### config.mk
export PLATFORM = asap7
export DESIGN_NAME = alu_arbiter
export DESIGN_NICKNAME = d
export VERILOG_FILES = /design/src/rtl/alu_arbiter.sv
export SDC_FILE = /design/constraint.sdc
export NUM_CORES = 1
export LEC_CHECK = 0
export BUFFER_PORTS_ARGS = -buffer_cell BUFx4_ASAP7_75t_R
export CAP_MARGIN = 5
export CELL_PAD_IN_SITES_DETAIL_PLACEMENT = 0
export CELL_PAD_IN_SITES_GLOBAL_PLACEMENT = 1
export CORE_AREA = 1 1 12.3 12.5
export CORNER = TC
export DETAILED_ROUTE_END_ITERATION = 8
export DIE_AREA = 0 0 13.3 13.5
export GPL_TIMING_DRIVEN = 0
export PLACE_DENSITY_LB_ADDON = 0.15
export RECOVER_POWER = 50
export SLEW_MARGIN = 40
export SYNTH_ARGS = -nofsm -noshare
export SYNTH_HDL_FRONTEND = slang
export SYNTH_SLANG_ARGS = --single-unit
### constraint.sdc
# times in ps, capacitances in fF
create_clock -name clk -period 530 [get_ports clk]
set_clock_uncertainty 10 [all_clocks]
set_input_delay 106 -clock clk [delete_from_list [all_inputs] [get_ports clk]]
set_output_delay 106 -clock clk [all_outputs]
set_load 2 [all_outputs]
### src/rtl/alu_arbiter.sv
// Round-robin arbiter/sequencer sharing one 8-bit ALU between two requesters.
// Sequence per operation: IDLE -> LOAD -> EXEC (EXEC_CYCLES) -> DONE, illegal opcodes skip to DONE.
module alu_arbiter #(
    parameter int unsigned EXEC_CYCLES = 1
) (
    input  logic       clk,
    input  logic       rst,
    input  logic       req0,
    input  logic [7:0] a0,
    input  logic [7:0] b0,
    input  logic [6:0] op0,
    input  logic [7:0] fi0,
    input  logic       req1,
    input  logic [7:0] a1,
    input  logic [7:0] b1,
    input  logic [6:0] op1,
    input  logic [7:0] fi1,
    output logic       ack0,
    output logic       ack1,
    output logic       err,
    output logic [7:0] res,
    output logic [7:0] flo,
    output logic       busy,
    output logic [7:0] alu_a,
    output logic [7:0] alu_b,
    output logic [7:0] alu_fi,
    output logic [6:0] alu_op,
    output logic       alu_wa,
    output logic       alu_wb,
    output logic       alu_oe,
    input  logic [7:0] alu_d,
    input  logic [7:0] alu_fo
);

    localparam logic [1:0] IDLE = 2'd0;
    localparam logic [1:0] LOAD = 2'd1;
    localparam logic [1:0] EXEC = 2'd2;
    localparam logic [1:0] DONE = 2'd3;

    logic [1:0] state;
    logic       prio;
    logic       gnt;
    logic       err_q;
    logic [6:0] op_q;
    logic [7:0] fi_q;
    logic [3:0] cnt;

    logic       any_req;
    logic       pick;
    logic [7:0] sel_a;
    logic [7:0] sel_b;
    logic [6:0] sel_op;
    logic [7:0] sel_fi;
    logic       sel_legal;

    // With both requests high prio decides; otherwise whichever is asserting wins.
    always_comb begin
        any_req   = req0 | req1;
        pick      = (req0 && req1) ? prio : req1;
        sel_a     = pick ? a1  : a0;
        sel_b     = pick ? b1  : b0;
        sel_op    = pick ? op1 : op0;
        sel_fi    = pick ? fi1 : fi0;
        sel_legal = (sel_op != '0) && ((sel_op & (sel_op - 7'd1)) == '0);
    end

    always_ff @(posedge clk or negedge rst) begin
        if (!rst) begin
            state  <= IDLE;
            prio   <= 1'b0;
            gnt    <= 1'b0;
            err_q  <= 1'b0;
            op_q   <= '0;
            fi_q   <= '0;
            cnt    <= '0;
            res    <= '0;
            flo    <= '0;
            alu_a  <= '0;
            alu_b  <= '0;
            alu_fi <= '0;
        end else begin
            case (state)
                IDLE: begin
                    if (any_req) begin
                        gnt  <= pick;
                        prio <= ~pick;
                        op_q <= sel_op;
                        fi_q <= sel_fi;
                        if (sel_legal) begin
                            alu_a <= sel_a;
                            alu_b <= sel_b;
                            err_q <= 1'b0;
                            state <= LOAD;
                        end else begin
                            err_q <= 1'b1;
                            state <= DONE;
                        end
                    end
                end
                LOAD: begin
                    alu_fi <= fi_q;
                    cnt    <= 4'(EXEC_CYCLES - 1);
                    state  <= EXEC;
                end
                EXEC: begin
                    if (cnt == '0) begin
                        res   <= alu_d;
                        flo   <= alu_fo;
                        state <= DONE;
                    end else begin
                        cnt <= cnt - 4'd1;
                    end
                end
                default: state <= IDLE;
            endcase
        end
    end

    assign alu_wa = (state == LOAD);
    assign alu_wb = (state == LOAD);
    assign alu_oe = (state == EXEC);
    assign alu_op = alu_oe ? op_q : '0;
    assign ack0   = (state == DONE) && !gnt;
    assign ack1   = (state == DONE) && gnt;
    assign err    = (state == DONE) && err_q;
    assign busy   = (state != IDLE);

endmodule

==> results.txt, run 1 <==
- In this run, distinct cell masters in the synthesized netlist total 28.
- In this run the static leakage power is 0.0575 uW.
* Per-instance average area after synthesis: 0.139 um2
* Number of buffers inserted to repair setup after CTS: 0
- Minimum setup slack after placement: 116 ps
* Register bit count reported by yosys: 64
- Largest net degree at the start of global routing: 65
- Crit path buf inv count: 6
- Along the worst path, the maximum fanout reaches 11.
* Sequential Area: 24.3 um2
* Commonest non-fill, non-tap cell in the layout: BUFx4
- Grouping stages by cell kind, the critical path spends the most delay in buffers and inverters.
- Vias per cell: 6.15
* Commonest cells after routing, fill and taps aside: 143 x BUFx4, 64 x DFFASRHQNx1, 64 x TIEHIx1, 51 x AO21x1, 50 x INVx1
- Standard-cell rows: 42
- Growth of design area from synthesis to finish: 37.5%
* Power density normalized to cell area: 10,900 nW/um2
- Of the available clock period, the critical path in the final layout requires 0.841.
* DIE WIDTH: 13.3 um
- For this run, the register share of the synthesized area comes to 0.440.
- Yosys Warn Count: 1
- Detailed-placement wirelength estimate: 941 um
* Signal arrival time at the worst endpoint: 330 ps
- Hold path startpoint: err_q
- In the routed design, unresolved DRC markers number 0.
* Cell with the most instances on the worst path: BUFx2
- Path category of the worst min-delay check: flop to flop
- TritonCTS built the clock tree.
* Gate count after technology mapping: 397
- Clock buffer depth: 2
* Worst flop-to-flop path endpoint: alu_a[1]
- The flow ran to the end, and the final reports show no timing, DRC or antenna violations.
- Summed over all layers, the routed wires come to 1.19 mm.
- After layout, the minimum clock period comes to 446 ps.
- Along the worst hold path, the cell count comes to 1.
- Pwr Total: 828 uW
* Slew at the pin closest to its max-slew limit: 287 ps
* Buffers on Ports: 135
- Summing every instance area after synthesis gives 55.1 um2.
- Number of diodes added for antenna fixing: 0
- For this design the top-level I/O count stands at 136.
* GRT Util Overall: 0.0835
* Die extent in y: 13.5 um
* Number of sinks on the clock net: 64
- Detail Route Antenna Nets: 0
* Core ar.: 127 um2
- Traced cell by cell, the critical path runs through BUFx2 > INVx1 > NAND2x1 > INVx1 > BUFx2 > BUFx2 > BUFx4.
- The first detailed-routing pass took 3 iterations.
* Worst vdd ir: 5870 uV
- Hold Fails Final Rpt: 0
- Final Max Tran Viols: 0
* Reg2Reg Depth: 9
- In this run the critical register-to-register path is launched from prio.
- Number of maximum-capacitance constraint violations: 0
* Initial Util: 0.433
* Root buf cell: BUFx4
* Nets@finish: 688
- Clock latency reported for the late side of the worst-skew pair: 61 ps
- The filler cells instantiated in the layout total 758.
* Vias: 4,277
* Initial detailed-routing violation count: 77
- In the final layout, the share of cells above drive strength 1 is 0.430.
- Final sum of negative setup slack: 0 ps
* End point of the worst hold path: err_q
- The first global-routing pass estimated 1.94 mm of wire.
- In this run, post-CTS repair resized a total of 0 instances.
* Worst path slowest cell: DFFASRHQNx1
* Number of hold buffers added after cts: 0
* Multi-input gate area in the final layout: 26.2 um2
* Via count of the first global-routing pass: 4,243
- Placement-stage cell area: 74.1 um2
- Setup repair after global routing left no endpoint under its margin.
* Maximum achievable frequency: 2240 MHz
- Clock-pin slew on the worst setup and hold paths: 21 ps
- STA classifies the critical path endpoint as a primary output.
- After detailed routing, the average wire length per cell comes to 1.72 um.
* Worst path max stage delay: 56 ps
* Kind of critical path: flop to primary output
- Clock buffer count from CTS: 9
- Hold is met by 46.0 ps.
* Depth of the CTS H-tree: 3
* Max_slew headroom: 0.104
* Final Wtd Congestion: 0.567
- Launching element type of the critical path: flop
* Area enclosed by the die boundary: 180 um2
- After global routing the overflow that remains totals 0.
- Setup violations remaining at the end of the flow were counted as 0.
- Worst-case setup margin in the final layout: 84.2 ps
- FF-to-FF setup slack: 157 ps
- For the worst setup path, the data required time is 414 ps.
* Final design instance area without fill: 75.8 um2
Yosys cell counts:
library cell  number  area, um2
AND2x2             4      0.350
AND2x4             1      0.146
AND3x1            32       2.80
AND4x1             2      0.204
AO211x2           16       3.73
AO21x1            51       4.46
AO221x1            2      0.292
AO22x1             2      0.262
AO32x1             2      0.233
AOI21x1            6      0.700
BUFx2             16       1.17
BUFx3              9      0.787
BUFx6f             2      0.292
DFFASRHQNx1       64       24.3
INVx1             49       2.14
INVx2              2      0.117
INVx3              1     0.0729
NAND2x1           28       2.45
NAND2x2            2      0.292
NOR2x1            27       2.36
OA21x2            49       5.00
OA22x2             3      0.437
OAI21x1            5      0.583
OR2x2              9      0.787
OR3x1              8      0.700
OR4x1              3      0.306
OR5x1              1      0.117
TIEHIx1            1     0.0437
layout make-up:
type,instances,share of cell area
Multi-Input combinational cell,253,0.345
Timing Repair Buffer,135,0.181
Clock inverter,3,0.00327
Clock buffer,13,0.0212
Inverter,52,0.0304
Sequential cell,64,0.320
Buffer,27,0.0292
Tap cell,84,0.0323
Tie cell,64,0.0369
how the worst max path moves through the flow:
stage	start	end	slack [ps]	cells after the start
after global routing	state[0]	alu_wb	65	7
after CTS	state[0]	alu_wb	87	7
final	state[0]	alu_wb	84	7
after detailed placement	req0	alu_a[6]	116	10
after floorplan	req0	alu_a[0]	175	9
after global placement	req0	alu_a[5]	117	10
layer usage:
metal | routed length (um) | up-vias | share of wire | global-route usage
M4 | 111 | 95 | 0.093 | 0.0320
M3 | 529 | 253 | 0.44 | 0.153
M5 | 100 | 0 | 0.084 | 0.0485
M7 | 0 | - | 0 | 0
M1 | - | 1686 | - | -
M2 | 452 | 2243 | 0.38 | 0.182
M6 | 0 | 0 | 0 | 0
registers in the layout, summed over array words and instances (netlist names):
| name | flops |
|---|---|
| alu_a | 8 |
| alu_b | 8 |
| alu_fi | 8 |
| cnt | 4 |
| err_q | 1 |
| fi_q | 8 |
| flo | 8 |
| gnt | 1 |
| op_q | 7 |
| prio | 1 |
| res | 8 |
| state | 2 |
power breakdown:
part / internal (uW) / switching [uW]
clock network: 58.3 / 51.7
registers: 237 / 38.8
logic: 238 / 204
total: 533 / 295
cells by family after synthesis:
group,synth area share
other cells,0.000794
simple gates,0.191
flops,0.440
compound gates,0.285
buf+inv,0.0831
through the flow:
| stage | utilization | instances |
|---|---|---|
| finish | 0.595 | 695 |
| global placement | 0.582 | 679 |
| CTS | 0.596 | 695 |
| detailed placement | 0.582 | 679 |
| global route | 0.595 | 695 |
| floorplan | - | 460 |
Power figures use the tool's default switching activity.
==> run 2: changes to the inputs <==
Settings changed: CORE_AREA 1 1 12.3 12.5 to 1 1 12.7 12.9, DIE_AREA 0 0 13.3 13.5 to 0 0 13.7 13.9.
Clock period 530 ps to 461 ps, I/O delays scaled along.
==> run 2 against run 1 <==
Clock power up 7%; routed wire length is 2.8% higher; cell count rose by 0.58%; largest power group unchanged.
==> results.txt, run 2 (synthesis results as in run 1) <==
* Outcome: finished, final reports clean
- Number of instances resized during post-cts repair: 0 (unchanged)
* Number of setup violations in the final report: 0 (unchanged)
- Cell-by-cell listing of the critical path: BUFx2 > NAND2x1 > INVx1 > BUFx2 > BUFx2 > BUFx4
- The tightest hold margin is 12.0 ps (-34.0 ps).
- The routed wire length per instance is 1.75 um (+2.2%).
- The maximum fanout along the worst path was 11 (unchanged).
- The buffer depth of the longest clock path is 2 (unchanged).
* Number of maximum-capacitance constraint violations: 0 (unchanged)
- Remaining global-route overflow: 0 (unchanged)
* CTS tree: built
- Tmin final: 428 ps
- The mean number of vias per cell is 6.13 (-0.46%).
- The buffers inserted during post-CTS setup optimization is 0 (unchanged).
- The area growth from synthesis to layout is 37.7%.
- The number of I/O pins is 136 (unchanged).
- Area enclosed by the die boundary: 190 um2 (+6.1%)
* Final sum of negative setup slack: 0 ps (unchanged)
* Clock latency reported for the late side of the worst-skew pair: 62 ps (about the same)
- The area of the multi-input gates was 26.2 um2 (unchanged).
* Number of sinks on the clock net: 64 (unchanged)
- The register clock-pin slew on the reported worst setup and hold paths came to 22 ps (about the same).
- Die extent in y: 13.9 um (+3.0%)
- The kind of cell with the highest combined delay along the critical path is buffers and inverters.
- The standby leakage power is 0.0574 uW (-0.13%).
* Layout cell share with drive strength beyond 1: 0.432 (+0.00186)
- Largest net degree at the start of global routing: 65 (unchanged)
- The tightest min-delay check is of the primary input to asynchronous set/reset pin type.
- STA classifies the critical path startpoint as a flop.
* Crit path required time: 359 ps (-55 ps)
* First-pass GRT wire length: 2.01 mm (+3.8%)
- DIE WIDTH: 13.7 um (+3.0%)
- 1st-pass router iterations: 4 (+1)
- Detail Route Antenna Nets: 0 (unchanged)
- In the layout the commonest cells are 144 x BUFx4, 64 x DFFASRHQNx1, 64 x TIEHIx1, 51 x AO21x1, 50 x INVx1.
- The via count of the first global-routing pass came to 4,259 (+0.38%).
* Setup repair after global routing missed its margin: false
- Final-layout fill cell count: 781 (+3.0%)
- Final wirelength: 1.23 mm (+2.8%)
- The starting density of the core is 0.407 (-0.0257).
- The worst setup path is captured at a primary output.
- Power density normalized to cell area: 12,500 nW/um2 (+14%)
- The remaining max-slew budget at the tightest pin is 0.537 (+0.433).
- The final count of pins violating max slew came to 0 (unchanged).
- Kind of critical path: flop to primary output
* Number of diodes added for antenna fixing: 0 (unchanged)
- Number of hold buffers added after cts: 0 (unchanged)
- Worst vdd ir: 3710 uV (-37%)
* Vias: 4,282 (+0.12%)
- Sequential Area: 24.3 um2 (unchanged)
- Number of design rule violations left after detail routing: 0 (unchanged)
* Final cycle utilization of the critical path: 0.928
- The root buffer cell chosen for the clock tree is BUFx4.
- The library cell used most frequently in the layout, excluding fill and tap cells, is BUFx4.
- The H-tree depth reported by CTS is 3 (unchanged).
* Worst path max stage delay: 57 ps (about the same)
* Slew at the pin closest to its max-slew limit: 148 ps (-138 ps)
- The most numerous cell type found on the critical path is BUFx2.
- Initial detailed-routing violation count: 55 (-29%)
* Detailed-placement wirelength estimate: 955 um (+1.6%)
- The number of buffers inserted during clock tree synthesis came to 9 (unchanged).
* Standard-cell rows: 43 (+2.4%)
- The total global routing track utilization is 0.0817 (-0.00187).
* Worst path slowest cell: DFFASRHQNx1
- Core ar.: 135 um2 (+6.3%)
- The data arrival time of the worst path is 326 ps (-4 ps).
* Nets@finish: 690 (+0.29%)
- The final weighted congestion in routability-driven placement came to 0.539 (-5.0%).
- Based on the critical path, the design can be clocked at up to 2340 MHz.
- Buffers on Ports: 135 (unchanged)
* Hold Fails Final Rpt: 0 (unchanged)
- The total buffers and inverters traversed by the critical path was 5 (-1).
run 2: cell types whose count changed in the layout (fill, tap and decap cells not counted), sizes merged:
cell  change
INV       +1
BUF       +1
run 2: through the flow:
step	utilization	setup WS (ps)	total power [uW]	cells	cell area [um2]
finish	0.560	33.3	945	699	75.9
CTS	0.560	26.4	956	697	75.8
floorplan	-	120	659	460	57.9
detailed placement	0.547	60.5	838	681	74.1
global route	0.560	12.5	985	699	75.9
global placement	0.547	62.7	835	681	74.1
run 2: worst paths after layout:
| check | from | slack, ps | cells after the start | to |
|---|---|---|---|---|
| setup reg to reg | prio | 83 | 9 | alu_a[1] |
| max in group asynchronous | rst | 239 | 3 | alu_a[5] |
| setup / recovery | state[1] | 33 | 6 | alu_wb |
| hold reg to reg | err_q | 46 | 1 | err_q |
| min in group clk | alu_fo[1] | 46 | 2 | flo[1] |
| hold / removal | rst | 12 | 1 | op_q[0] |
run 2: per-layer routing:
| metal | wire [um] | vias to the layer above | global-route usage |
|---|---|---|---|
| M1 | - | 1690 | - |
| M2 | 464 | 2244 | 0.169 |
| M3 | 564 | 246 | 0.157 |
| M4 | 92 | 102 | 0.0285 |
| M5 | 105 | 0 | 0.0502 |
| M6 | 0 | 0 | 0 |
| M7 | 0 | - | 0 |
run 2: layout make-up:
type	count	share of cell area
inverters	52	0.0304
plain buffers	27	0.0294
flip-flops and latches	64	0.320
multi-input cells	253	0.345
well taps	86	0.0331
tie cells	64	0.0369
clock inverters	4	0.00423
clock buffers	12	0.0181
repair buffers	137	0.184
run 2: worst register-to-register path, stage by stage (launching register included):
cell and delay (ps):
DFFASRHQNx1 83, NAND2x2 40, BUFx3 37, AOI21x1 13, AO221x1 31, AO21x1 22
BUFx3 27, AOI21x1 40, BUFx6f 33, OA21x2 25
run 2: power breakdown:
part | switching [uW] | total, uW | internal (uW)
clock | 61.0 | 118 | 57.1
combinational | 237 | 511 | 275
sequential | 44.1 | 316 | 272
total | 342 | 945 | 604
